<file path="src/rtl/nn_host_regs.sv">
// Avalon-MM register host that loads input words, launches the inference core, and collects its results.
// Latency: reads return one cycle after the read strobe. The core request is issued one cycle after the START write.
// Backpressure: the request is held until net_in_ready. Results are accepted only in WAIT. The bus never stalls.
//
// Ports:
//   clk, reset            : clock; synchronous active-high reset
//   avs_s0_*              : Avalon-MM slave (word address, fixed read latency 1)
//   net_in/net_in_valid   : request to core; net_in_ready is the core's accept
//   net_out/net_out_valid : single-cycle result pulse from core
//   irq                   : level interrupt, present only when NN_HOST_IRQ_EN is defined
//
// Address map: 0 CTRL (wo: bit0 START, bit1 CLR), 1 STATUS (bit0 busy, bit1 done,
// bit2 timeout, [31:16] run_count), 2.. inputs (rw), then results (ro), then
// IRQ_MASK (NN_HOST_IRQ_EN only). STATUS layout assumes DATA_W >= 32.
module nn_host_regs #(
   parameter int DATA_W  = 32,
   parameter int NUM_IN  = 2,
   parameter int NUM_OUT = 1,
   parameter int ADDR_W  = 4,
   parameter int TIMEOUT = 1024
) (
   input  logic                      clk,
   input  logic                      reset,
   input  logic [ADDR_W-1:0]         avs_s0_address,
   input  logic                      avs_s0_read,
   input  logic                      avs_s0_write,
   input  logic [DATA_W-1:0]         avs_s0_writedata,
   output logic [DATA_W-1:0]         avs_s0_readdata,
   output logic                      avs_s0_readdatavalid,
   output logic [NUM_IN*DATA_W-1:0]  net_in,
   output logic                      net_in_valid,
   input  logic                      net_in_ready,
   input  logic [NUM_OUT*DATA_W-1:0] net_out,
   input  logic                      net_out_valid
`ifdef NN_HOST_IRQ_EN
   ,
   output logic                      irq
`endif
);

   localparam int TMR_W    = $clog2(TIMEOUT);
   localparam int RES_BASE = 2 + NUM_IN;
   localparam int MASK_ADR = 2 + NUM_IN + NUM_OUT;

   typedef enum logic [1:0] {
      S_IDLE  = 2'd0,
      S_ISSUE = 2'd1,
      S_WAIT  = 2'd2
   } state_t;

   state_t              state;
   logic [DATA_W-1:0]   in_regs  [NUM_IN];
   logic [DATA_W-1:0]   res_regs [NUM_OUT];
   logic                done;
   logic                timeout;
   logic [15:0]         run_count;
   logic [TMR_W-1:0]    timer;
   logic [DATA_W-1:0]   rd_mux;
   logic [31:0]         addr_i;
   logic                busy;
   logic                idle;
   logic                start_cmd;
   logic                clr_cmd;
   logic                res_evt;
   logic                to_evt;

   // Widened address so that a register index equal to 2**ADDR_W can never
   // alias a low address after truncation.
   assign addr_i    = 32'(avs_s0_address);
   assign busy      = (state != S_IDLE);
   assign idle      = !busy;
   assign start_cmd = avs_s0_write && (addr_i == 32'd0) && avs_s0_writedata[0];
   assign clr_cmd   = avs_s0_write && (addr_i == 32'd0) && avs_s0_writedata[1];

   // A result arriving on the last timer cycle takes precedence over the timeout.
   assign res_evt = (state == S_WAIT) && net_out_valid;
   assign to_evt  = (state == S_WAIT) && !net_out_valid && (timer == TMR_W'(TIMEOUT - 1));

   genvar g;
   generate
      for (g = 0; g < NUM_IN; g++) begin : g_net_in
         assign net_in[g*DATA_W +: DATA_W] = in_regs[g];
      end
   endgenerate

`ifdef NN_HOST_IRQ_EN
   logic irq_pending;
   logic irq_mask;

   always_ff @(posedge clk) begin
      if (reset) begin
         irq_pending <= 1'b0;
         irq_mask    <= 1'b0;
         irq         <= 1'b0;
      end else begin
         if (res_evt || to_evt) begin
            irq_pending <= 1'b1;
         end else if (idle && (start_cmd || clr_cmd)) begin
            irq_pending <= 1'b0;
         end
         if (avs_s0_write && (addr_i == 32'(MASK_ADR))) begin
            irq_mask <= avs_s0_writedata[0];
         end
         irq <= irq_pending && irq_mask;
      end
   end
`endif

   // Read mux uses current register values, so a same-cycle write is not
   // visible to the read it collides with.
   always_comb begin
      rd_mux = '0;
      if (addr_i == 32'd1) begin
         rd_mux[0]     = busy;
         rd_mux[1]     = done;
         rd_mux[2]     = timeout;
         rd_mux[31:16] = run_count;
      end
      for (int k = 0; k < NUM_IN; k++) begin
         if (addr_i == 32'(2 + k)) begin
            rd_mux = in_regs[k];
         end
      end
      for (int k = 0; k < NUM_OUT; k++) begin
         if (addr_i == 32'(RES_BASE + k)) begin
            rd_mux = res_regs[k];
         end
      end
`ifdef NN_HOST_IRQ_EN
      if (addr_i == 32'(MASK_ADR)) begin
         rd_mux    = '0;
         rd_mux[0] = irq_mask;
      end
`endif
   end

   always_ff @(posedge clk) begin
      if (reset) begin
         state                <= S_IDLE;
         net_in_valid         <= 1'b0;
         done                 <= 1'b0;
         timeout              <= 1'b0;
         run_count            <= '0;
         timer                <= '0;
         avs_s0_readdata      <= '0;
         avs_s0_readdatavalid <= 1'b0;
         for (int k = 0; k < NUM_IN; k++) begin
            in_regs[k] <= '0;
         end
         for (int k = 0; k < NUM_OUT; k++) begin
            res_regs[k] <= '0;
         end
      end else begin
         avs_s0_readdatavalid <= avs_s0_read;
         avs_s0_readdata      <= avs_s0_read ? rd_mux : '0;

         // Inputs are frozen while busy so the request vector cannot change mid-run.
         if (avs_s0_write && idle) begin
            for (int k = 0; k < NUM_IN; k++) begin
               if (addr_i == 32'(2 + k)) begin
                  in_regs[k] <= avs_s0_writedata;
               end
            end
         end

         case (state)
            S_IDLE: begin
               if (start_cmd || clr_cmd) begin
                  done    <= 1'b0;
                  timeout <= 1'b0;
               end
               if (start_cmd) begin
                  state        <= S_ISSUE;
                  net_in_valid <= 1'b1;
               end
            end
            S_ISSUE: begin
               if (net_in_ready) begin
                  state        <= S_WAIT;
                  net_in_valid <= 1'b0;
                  timer        <= '0;
               end
            end
            S_WAIT: begin
               if (res_evt) begin
                  for (int k = 0; k < NUM_OUT; k++) begin
                     res_regs[k] <= net_out[k*DATA_W +: DATA_W];
                  end
                  done      <= 1'b1;
                  run_count <= run_count + 16'd1;
                  state     <= S_IDLE;
               end else if (to_evt) begin
                  timeout <= 1'b1;
                  state   <= S_IDLE;
               end else begin
                  timer <= timer + TMR_W'(1);
               end
            end
            default: begin
               state        <= S_IDLE;
               net_in_valid <= 1'b0;
            end
         endcase
      end
   end

endmodule

</file>
<file path="config.mk">
export PLATFORM = asap7
export DESIGN_NAME = nn_host_regs
export DESIGN_NICKNAME = d
export VERILOG_FILES = /design/src/rtl/nn_host_regs.sv
export SDC_FILE = /design/constraint.sdc
export NUM_CORES = 1
export LEC_CHECK = 0
export BUFFER_PORTS_ARGS = -buffer_cell BUFx2_ASAP7_75t_R
export CORE_MARGIN = 0.75
export CORE_UTILIZATION = 50
export CORNER = BC
export CTS_CLUSTER_DIAMETER = 40
export CTS_CLUSTER_SIZE = 10
export DETAILED_ROUTE_END_ITERATION = 7
export GPL_ROUTABILITY_DRIVEN = 1
export PLACE_DENSITY_LB_ADDON = 0.12
export SKIP_CTS_REPAIR_TIMING = 1
export SLEW_MARGIN = 10
export SYNTH_ARGS = -nofsm -noshare
export SYNTH_HDL_FRONTEND = slang
export SYNTH_SLANG_ARGS = --single-unit
</file>
<file path="constraint.sdc">
# times in ps, capacitances in fF
create_clock -name clk -period 200 [get_ports clk]
set_input_delay 50 -clock clk [delete_from_list [all_inputs] [get_ports clk]]
set_output_delay 50 -clock clk [all_outputs]
set_load 0.5 [all_outputs]
</file>
==> flow_metrics.py, run 1 <==
metrics = {
    "detailed_routing": {
        "viasPerCell": 7.51,
        "routedWlPerCell_um": 2.27,
        "vias": 7803,
        "drtAntennaViolNets": 0,
        "first_iter_violations": 205,
        "drc_errors": 0,
        "routed_wl_um": 2360,
        "dr.pass1.iters": 4,
    },
    "logic_synthesis": {
        "ys_ff_latch": 160,
        "syn-instance-count": 732,
        "synth_commonest_cells": "DFFHQNx1 (160), INVx1 (118), OA211x2 (101)",
        "synth_area_um2": 98.4,
        "ys_seq_area_share_pct": 47.4,
        "ys.flop_type": "DFFHQNx1",
        "synthArstFlopShare_pct": 0,
        "netlist.area_leader.share_pct": 47.4,
        "synth.largest_area_cell": "DFFHQNx1",
        "synthTopCellsByArea": "DFFHQNx1 (47%), OA211x2 (12%), AO21x1 (6.8%), OA222x2 (5.7%), INVx1 (5.2%)",
        "yosysWarnings": 1,
        "yosysMostFrequentCell": "DFFHQNx1",
        "synth.avg_cell_area_um2": 0.134,
        "syn-num-nets": 806,
        "yosysUniqueCellTypes": 27,
    },
    "placed_design": {
        "place_area_um2": 116,
        "portBuffers": 171,
        "hpwlAfterDp_um": 1690,
        "gp_congestion": 0.549,
    },
    "status": {
        "status": "finished with violations",
        "violations": "negative setup slack",
    },
    "floorplanning": {
        "io-pin-count": 172,
        "start_util_pct": 51.1,
        "chipHeight_um": 15.5,
        "die_w_um": 15.5,
        "die_area_um2": 241,
        "core.rowCount": 51,
        "core_area_um2": 193,
    },
    "power": {
        "p_per_area_nw_per_um2": 21400,
        "p_seq_share_pct": 47.2,
        "peakVddDrop_mv": 8.22,
        "clkPwrFrac_pct": 46.7,
        "power.switching_uw": 588,
        "p_comb_share_pct": 6.1,
        "switching_share_pct": 22.6,
        "internal_power_mw": 2.02,
        "leakage_nw": 85.9,
    },
    "clock_network": {
        "cts_root_buf": "BUFx4",
        "clk_pin_slew_ps": 14,
        "cts_buffers": 17,
        "clock-sinks": 160,
        "tritoncts": "done",
        "clk_latency_ps": 63,
        "htreeDepth": 4,
        "cts_buffer_depth": 2,
    },
    "worst_setup_path": {
        "cp.arrival_ps": 257,
        "critPathLaunchType": "register",
        "crit_required_ps": 254,
        "crit_fanout": 7,
        "critical_path_class": "reg2reg",
        "slowest_delay_ps": 41,
        "cp-end-kind": "register",
        "path_cells": "OR3x1 > OR5x1 > BUFx6f > OR4x1 > XOR2x2 > AND2x2",
        "crit_path_top_delay_cell": "OR5x1",
        "rr_worst_depth": 6,
    },
    "timing": {
        "fin_crit_sh_pct": 102,
        "hold_ws_ps": 5.98,
        "max_clock_freq_mhz": 4910,
        "worst_pin_slew_ps": 65.5,
        "min_period_ps": 204,
        "rsz0062_at_grt": "yes",
        "setup_viol": 2,
        "hold_violations": 0,
        "final.setup.worst_slack_ps": -3.55,
        "slew_headroom_pct": 79.5,
        "finalClockSkew_ps": 4.60,
        "final_max_slew_viol_count": 0,
    },
    "global_route": {
        "grt_max_degree": 49,
        "grt_pass1_wl_um": 3660,
        "grt-ovfl-total": 0,
        "grt_pass1_vias": 7279,
        "groute.usage.overall_pct": 11.9,
    },
    "cells_and_area": {
        "fin_area_um2": 122,
        "area_growth_syn_to_layout_pct": 23.8,
        "n_antenna_cell": 0,
        "layout-drive-gt1-share_pct": 47.3,
        "fillers": 1017,
        "fin_nets": 998,
    },
    "hold_path": {
        "whs_path_depth": 2,
        "hp-class": "in2reg",
    },
    "flow_run": {
        "cap_violations": 0,
    },
}
==> routing by layer <==
layer / wire [um] / GRT usage [%] / up-vias
M1: - / - / 2948
M2: 878 / 27.3 / 4147
M3: 1110 / 23.5 / 605
M4: 278 / 3.75 / 103
M5: 99 / 3.75 / 0
M6: 0 / 0 / 0
M7: 0 / 0 / -
==> through the flow <==
| step | worst slack [ps] | power (mW) | utilization, % | std cells | setup TNS, ps |
|---|---|---|---|---|---|
| 4_1_cts | -8.79 | 2.61 | 63.1 | 1036 | -29.3 |
| 6_report | -3.55 | 2.60 | 63.3 | 1039 | -6.98 |
| 3_3_place_gp | -22.1 | 1.43 | 60.1 | 1004 | -108 |
| 3_5_place_dp | -23.3 | 1.43 | 60.1 | 1004 | -120 |
| 5_1_grt | -7.55 | 2.65 | 63.3 | 1039 | -18.3 |
| 2_1_floorplan | -11.2 | 1.36 | - | 732 | -40.4 |
==> critical path: cells and delay by family, from the launching register on <==
kind	cells	cell delay (ps)
xor gates and xnor gates	1	24
and+or+nand+nor	4	110
buffers and inverters	1	20
DFF	1	39
==> cell families after synthesis <==
family          Yosys count  share of synthesized area, %
compound gates          248                          28.8
xor+xnor                  7                          1.14
buf+inv                 177                          9.69
flops                   160                          47.4
simple gates            140                          12.9
==> worst paths after layout <==
kind,start,end,slack (ps)
hold reg to reg,timer[9],timer[9],42
setup / recovery,run_count[1],run_count[7],-4
setup reg to reg,run_count[1],run_count[7],-4
hold / removal,net_out[1],res_regs[0][1],6
==> cell usage in the layout, fill, tap and decap left out, types with 24 or more instances in the layout <==
master and instances:
NAND2x1 40, AO21x1 77, DFFHQNx1 160, OA222x2 32
NOR2x1 37, OA211x2 101, BUFx2 172, INVx1 117
OA21x2 24, BUFx3 40
==> power groups by stage <==
| stage | Combinational [mW] | Sequential [mW] | Clock [mW] |
|---|---|---|---|
| after floorplan | 0.0882 | 1.27 | 0 |
| after global placement | 0.158 | 1.27 | 0 |
| after detailed placement | 0.159 | 1.27 | 0 |
| after CTS | 0.159 | 1.23 | 1.22 |
| after global routing | 0.166 | 1.23 | 1.25 |
| final | 0.159 | 1.23 | 1.22 |
==> final cells by class <==
cell class | count | area [um^2] | share of cell area (%)
clock inverters | 9 | 0.977 | 0.802
repair buffers | 231 | 18.9 | 15.5
multi-input cells | 395 | 42.2 | 34.6
well taps | 102 | 2.97 | 2.44
clock buffers | 23 | 4.90 | 4.02
inverters | 119 | 5.23 | 4.30
flip-flops and latches | 160 | 46.7 | 38.3
==> registers in the layout (all words and copies together) (netlist names), 2 cells and up <==
register / count
in_regs: 64
state: 2
res_regs: 32
avs_s0_readdata: 32
timer: 10
run_count: 16
(Power assumes the default switching activity.)
==> run 2: changes to the inputs <==
--- a/config.mk
+++ b/config.mk
@@ -7,7 +7,7 @@
 export LEC_CHECK = 0
 export BUFFER_PORTS_ARGS = -buffer_cell BUFx2_ASAP7_75t_R
 export CORE_MARGIN = 0.75
-export CORE_UTILIZATION = 50
+export CORE_UTILIZATION = 45
 export CORNER = BC
 export CTS_CLUSTER_DIAMETER = 40
 export CTS_CLUSTER_SIZE = 10
@@ -15,7 +15,7 @@
 export GPL_ROUTABILITY_DRIVEN = 1
 export PLACE_DENSITY_LB_ADDON = 0.12
 export SKIP_CTS_REPAIR_TIMING = 1
-export SLEW_MARGIN = 10
+export SLEW_MARGIN = 20
 export SYNTH_ARGS = -nofsm -noshare
 export SYNTH_HDL_FRONTEND = slang
 export SYNTH_SLANG_ARGS = --single-unit
==> flow_metrics.py, run 2 (same netlist as run 1, synthesis figures left out) <==
metrics = {
    "cells_and_area": {
        "regMostFlops": "in_regs",
        "largest_reg_flops": 64,
        "utilization_pct": 56.4,
        "largestRegisters": "in_regs x64, avs_s0_readdata x32, res_regs x32",
        "fillers": 1137,
        "n_antenna_cell": 0,
        "final_common_cell": "BUFx2",
        "area_growth_syn_to_layout_pct": 23.2,
        "layout-drive-gt1-share_pct": 47.0,
        "layout_common_cells": "BUFx2 (172), DFFHQNx1 (160), INVx1 (117)",
        "fin_nets": 995,
    },
    "timing": {
        "slew_headroom_pct": 76.0,
        "setup_viol": 0,
        "worst_pin_slew_ps": 76.7,
        "final_max_slew_viol_count": 0,
        "rsz0062_at_grt": "yes",
        "final.setup.worst_slack_ps": 0.131,
        "fin_setup_tns_ps": 0,
        "finalClockSkew_ps": 4.01,
        "min_period_ps": 200,
        "max_clock_freq_mhz": 5000,
        "fin_crit_sh_pct": 99.9,
        "hold_violations": 0,
    },
    "worst_setup_path": {
        "worstReg2RegEnd": "run_count[7]",
        "crit_required_ps": 253,
        "cp.arrival_ps": 253,
        "rr_startpoint": "run_count[1]",
        "crit_path_top_delay_cell": "OR5x1",
        "slowest_delay_ps": 43,
        "ff2ff_setup_slack_ps": 0.1,
        "crit_fanout": 6,
        "cp-end-kind": "register",
        "critPathLaunchType": "register",
        "rr_worst_depth": 6,
        "path_cells": "OR3x1 > OR5x1 > BUFx3 > OR4x1 > XOR2x2 > AND2x2",
        "critical_path_class": "reg2reg",
    },
    "floorplanning": {
        "chipHeight_um": 16.3,
        "die_w_um": 16.3,
        "start_util_pct": 45.8,
        "core_area_um2": 215,
        "die_area_um2": 265,
        "io-pin-count": 172,
        "core.rowCount": 54,
    },
    "global_route": {
        "grt-ovfl-total": 0,
        "grt_pass1_wl_um": 3640,
        "grt_max_degree": 54,
        "grt_pass1_vias": 7268,
        "groute.usage.overall_pct": 10.9,
    },
    "detailed_routing": {
        "top_layer": "M5",
        "routedWlPerCell_um": 2.31,
        "first_iter_violations": 198,
        "drc_errors": 0,
        "vias": 7757,
        "m3WireLength_um": 1160,
        "dr.pass1.iters": 4,
        "routed_wl_um": 2400,
        "wirelength_m2_um": 900,
        "drtAntennaViolNets": 0,
        "viasPerCell": 7.46,
        "m4WireLength_um": 242,
    },
    "clock_network": {
        "htreeDepth": 4,
        "clock-sinks": 160,
        "cts_buffer_depth": 2,
        "tritoncts": "done",
        "cts_root_buf": "BUFx4",
        "cts_buffers": 17,
        "clk_pin_slew_ps": 14,
        "clk_latency_ps": 62,
    },
    "status": {
        "status": "completed",
    },
    "hold_path": {
        "worstHoldStart": "net_out[5]",
        "whs_path_depth": 2,
        "min_to": "res_regs[0][5]",
        "hp-class": "in2reg",
    },
    "power": {
        "peakVddDrop_mv": 6.92,
        "p_per_area_nw_per_um2": 21400,
        "p_total_mw": 2.59,
        "leakage_nw": 84.7,
    },
    "flow_run": {
        "cap_violations": 0,
    },
    "placed_design": {
        "portBuffers": 171,
        "hpwlAfterDp_um": 1700,
        "pre_cts_slack_ps": -16.0,
        "gp_congestion": 0.548,
    },
}
## run 2: report_power, final
group	switching [mW]	leakage [nW]	internal, mW
clock	0.499	5.24	0.707
combinational	0.0825	53.1	0.0728
sequential	0.00619	26.4	1.22
## run 2: per-layer routing
metal | vias up | global-route usage (%)
M1 | 2940 | -
M2 | 4156 | 24.6
M3 | 539 | 21.8
M4 | 122 | 3.62
M5 | 0 | 3.03
M6 | 0 | 0
M7 | - | 0
## run 2: how the worst max path moves through the flow
stage                              from             to  slack (ps)  depth (start not counted)
after floorplan            run_count[0]   run_count[8]         -11                          6
after global placement    net_out_valid  run_count[13]         -14                          7
after detailed placement  net_out_valid  run_count[13]         -16                          7
after CTS                  run_count[0]  run_count[13]          -6                          6
after global routing       run_count[1]   run_count[7]          -7                          6
final                      run_count[1]   run_count[7]         0.1                          6
## run 2: cell type report
type	instances	area (um^2)	share of cell area, %
Clock buffer	21	4.75	3.92
Timing Repair Buffer	228	18.2	15.0
Multi-Input combinational cell	395	42.2	34.8
Sequential cell	160	46.7	38.5
Tap cell	108	3.15	2.60
Clock inverter	9	1.02	0.842
Inverter	119	5.23	4.32
## run 2: critical path: cells and delay by family (launching register included)
family,cells,cell delay (ps)
xor gates and xnor gates,1,24
buffers and inverters,1,20
DFF,1,38
and+or+nand+nor,4,109
## run 2: through the flow
stage | std cells | instance area [um^2] | hold WS (ps)
finish | 1040 | 121 | 6.48
detailed placement | 1008 | 115 | 39.8
global route | 1040 | 121 | 2.80
CTS | 1038 | 121 | 5.31
global placement | 1008 | 115 | 40.6
floorplan | 732 | 98.4 | 37.8
==> run 3: changes to the inputs <==
--- a/config.mk
+++ b/config.mk
@@ -5,6 +5,7 @@
 export SDC_FILE = /design/constraint.sdc
 export NUM_CORES = 1
 export LEC_CHECK = 0
+export ABC_AREA = 1
 export BUFFER_PORTS_ARGS = -buffer_cell BUFx2_ASAP7_75t_R
 export CORE_MARGIN = 0.75
 export CORE_UTILIZATION = 45
==> flow_metrics.py, run 3 <==
metrics = {
    "logic_synthesis": {
        "yosysUniqueCellTypes": 32,
        "ys.flop_type": "DFFHQNx1",
        "netlist.area_leader.share_pct": 44.1,
        "yosysWarnings": 1,
        "synthTopCellsByArea": "DFFHQNx1 (44%), NOR2x1 (8.5%), INVx1 (7.0%), AO21x1 (6.5%), AND2x2 (4.6%)",
        "synth_commonest_cells": "INVx1 (169), DFFHQNx1 (160), NOR2x1 (103)",
        "ys_seq_area_share_pct": 44.1,
        "synth.avg_cell_area_um2": 0.125,
        "synth_area_um2": 106,
        "synth.largest_area_cell": "DFFHQNx1",
        "syn-num-nets": 923,
        "ys_ff_latch": 160,
        "yosysMostFrequentCell": "INVx1",
        "syn-instance-count": 849,
        "synthArstFlopShare_pct": 0,
    },
    "worst_setup_path": {
        "crit_required_ps": 251,
        "rr_startpoint": "timer[0]",
        "worstReg2RegEnd": "timer[6]",
        "rr_worst_depth": 9,
        "critical_path_class": "reg2reg",
        "ff2ff_setup_slack_ps": 14,
        "cp-end-kind": "register",
        "crit_fanout": 5,
        "cp.arrival_ps": 237,
        "critPathLaunchType": "register",
    },
    "detailed_routing": {
        "wirelength_m2_um": 984,
        "m4WireLength_um": 207,
        "dr.pass1.iters": 4,
        "m3WireLength_um": 1080,
        "routed_wl_um": 2350,
        "first_iter_violations": 161,
        "vias": 7615,
        "drc_errors": 0,
        "routedWlPerCell_um": 1.96,
        "drtAntennaViolNets": 0,
        "viasPerCell": 6.36,
    },
    "clock_network": {
        "cts_buffer_depth": 2,
        "htreeDepth": 4,
        "cts_buffers": 17,
        "clock-sinks": 160,
        "tritoncts": "done",
        "clk_pin_slew_ps": 15,
        "cts_root_buf": "BUFx4",
        "clk_latency_ps": 64,
    },
    "placed_design": {
        "pre_cts_slack_ps": 8.03,
        "gp_congestion": 0.534,
        "portBuffers": 171,
        "hpwlAfterDp_um": 1780,
    },
    "power": {
        "internal_power_mw": 2.04,
        "switching_share_pct": 24.6,
        "peakVddDrop_mv": 6.87,
        "power.switching_uw": 667,
        "p_comb_share_pct": 7.2,
        "clkPwrFrac_pct": 47.3,
        "p_seq_share_pct": 45.5,
        "p_per_area_nw_per_um2": 20500,
        "leakage_nw": 85.6,
    },
    "timing": {
        "hold_ws_ps": 2.02,
        "hold_violations": 0,
        "final_max_slew_viol_count": 0,
        "setup_viol": 0,
        "rsz0062_at_grt": "no",
        "slew_headroom_pct": 82.1,
        "final.setup.worst_slack_ps": 14.5,
        "fin_crit_sh_pct": 92.8,
        "max_clock_freq_mhz": 5390,
        "worst_pin_slew_ps": 57.4,
        "finalClockSkew_ps": 4.45,
        "min_period_ps": 186,
    },
    "global_route": {
        "grt-ovfl-total": 0,
        "grt_pass1_vias": 7212,
        "grt_max_degree": 26,
        "grt_pass1_wl_um": 3670,
        "groute.usage.overall_pct": 10.4,
    },
    "hold_path": {
        "hp-class": "in2reg",
        "whs_path_depth": 2,
        "min_to": "res_regs[0][2]",
        "worstHoldStart": "net_out[2]",
    },
    "floorplanning": {
        "io-pin-count": 172,
        "core_area_um2": 231,
        "chipHeight_um": 16.8,
        "die_w_um": 16.8,
        "die_area_um2": 283,
        "core.rowCount": 56,
        "start_util_pct": 45.8,
    },
    "cells_and_area": {
        "area_growth_syn_to_layout_pct": 25.1,
        "layout_common_cells": "BUFx2 (198), INVx1 (169), DFFHQNx1 (159)",
        "fin_nets": 1147,
        "regMostFlops": "in_regs",
        "largest_reg_flops": 64,
        "final_common_cell": "BUFx2",
        "n_antenna_cell": 0,
        "largestRegisters": "in_regs x64, avs_s0_readdata x32, res_regs x32",
        "layout-drive-gt1-share_pct": 35.3,
    },
    "flow_run": {
        "cap_violations": 0,
    },
    "status": {
        "status": "completed",
    },
}
==> run 3: cell types whose count changed after synthesis, sizes merged, moves of 32 or more <==
| cell | previous run | this run |
|---|---|---|
| NOR2 | 37 | 109 |
| OA211 | 101 | 1 |
| AND2 | 10 | 56 |
| AO22 | 0 | 33 |
| OA222 | 32 | 0 |
| AOI21 | 3 | 37 |
| INV | 119 | 171 |
==> run 3: logic make-up (layout without fill, tap and decap cells) <==
kind of cell    count (synthesis)  count (layout)  share of synthesized area (%)
flops                         160             160                           44.1
simple gates                  251             251                           22.0
buf+inv                       214             451                           10.3
xor+xnor                        2               2                          0.303
compound gates                222             222                           23.3
==> run 3: final cells by class <==
| cell class | count | area [um^2] |
|---|---|---|
| clock buffer | 21 | 4.80 |
| tap | 112 | 3.27 |
| multi-input combinational | 475 | 48.2 |
| sequential | 160 | 46.7 |
| clock inverter | 11 | 2.08 |
| timing repair buffer | 248 | 19.6 |
| inverter | 171 | 7.57 |
| fill | 1289 | 98.9 |
==> run 3: worst max path at each step <==
stage,startpoint,to
6_report,timer[0],timer[6]
5_1_grt,timer[0],timer[6]
4_1_cts,in_regs[0][59],net_in[59]
3_5_place_dp,avs_s0_address[0],in_regs[0][9]
3_3_place_gp,avs_s0_address[0],avs_s0_readdata[2]
2_1_floorplan,state[0],run_count[11]
==> run 3: layer usage <==
metal	up-vias	global-route usage [%]	part of all wire, %
M1	3132	-	-
M2	3972	25.0	42
M3	414	19.8	46
M4	97	2.95	8.8
M5	0	3.03	3.2
M6	0	0	0
M7	-	0	0
==> run 3: worst max-delay path, cell delays in order (launching register included) <==
cell and delay, ps:
DFFHQNx1 40, NOR2x1 12, AND2x2 18, NAND2x1 10, NOR2x1 14, NAND2x1 11, AO21x1 23, INVx1 23
NAND2x1 11, AOI21x1 9
==> run 3: stage by stage <==
step,TNS (ps),power [mW],cell area (um^2),std cells,util (%)
floorplan,-32.7,1.38,106,849,-
CTS,0,2.71,130,1171,56.4
detailed placement,0,1.46,123,1139,53.4
global placement,0,1.46,123,1139,53.4
global route,0,2.76,132,1198,57.2
finish,0,2.71,132,1198,57.2
==> run 3: power by group through the flow <==
stage	clock network (mW)	logic (mW)	registers [mW]
6_report	1.28	0.194	1.23
2_1_floorplan	0	0.107	1.27
3_3_place_gp	0	0.184	1.27
3_5_place_dp	0	0.183	1.27
4_1_cts	1.29	0.184	1.23
5_1_grt	1.33	0.203	1.23
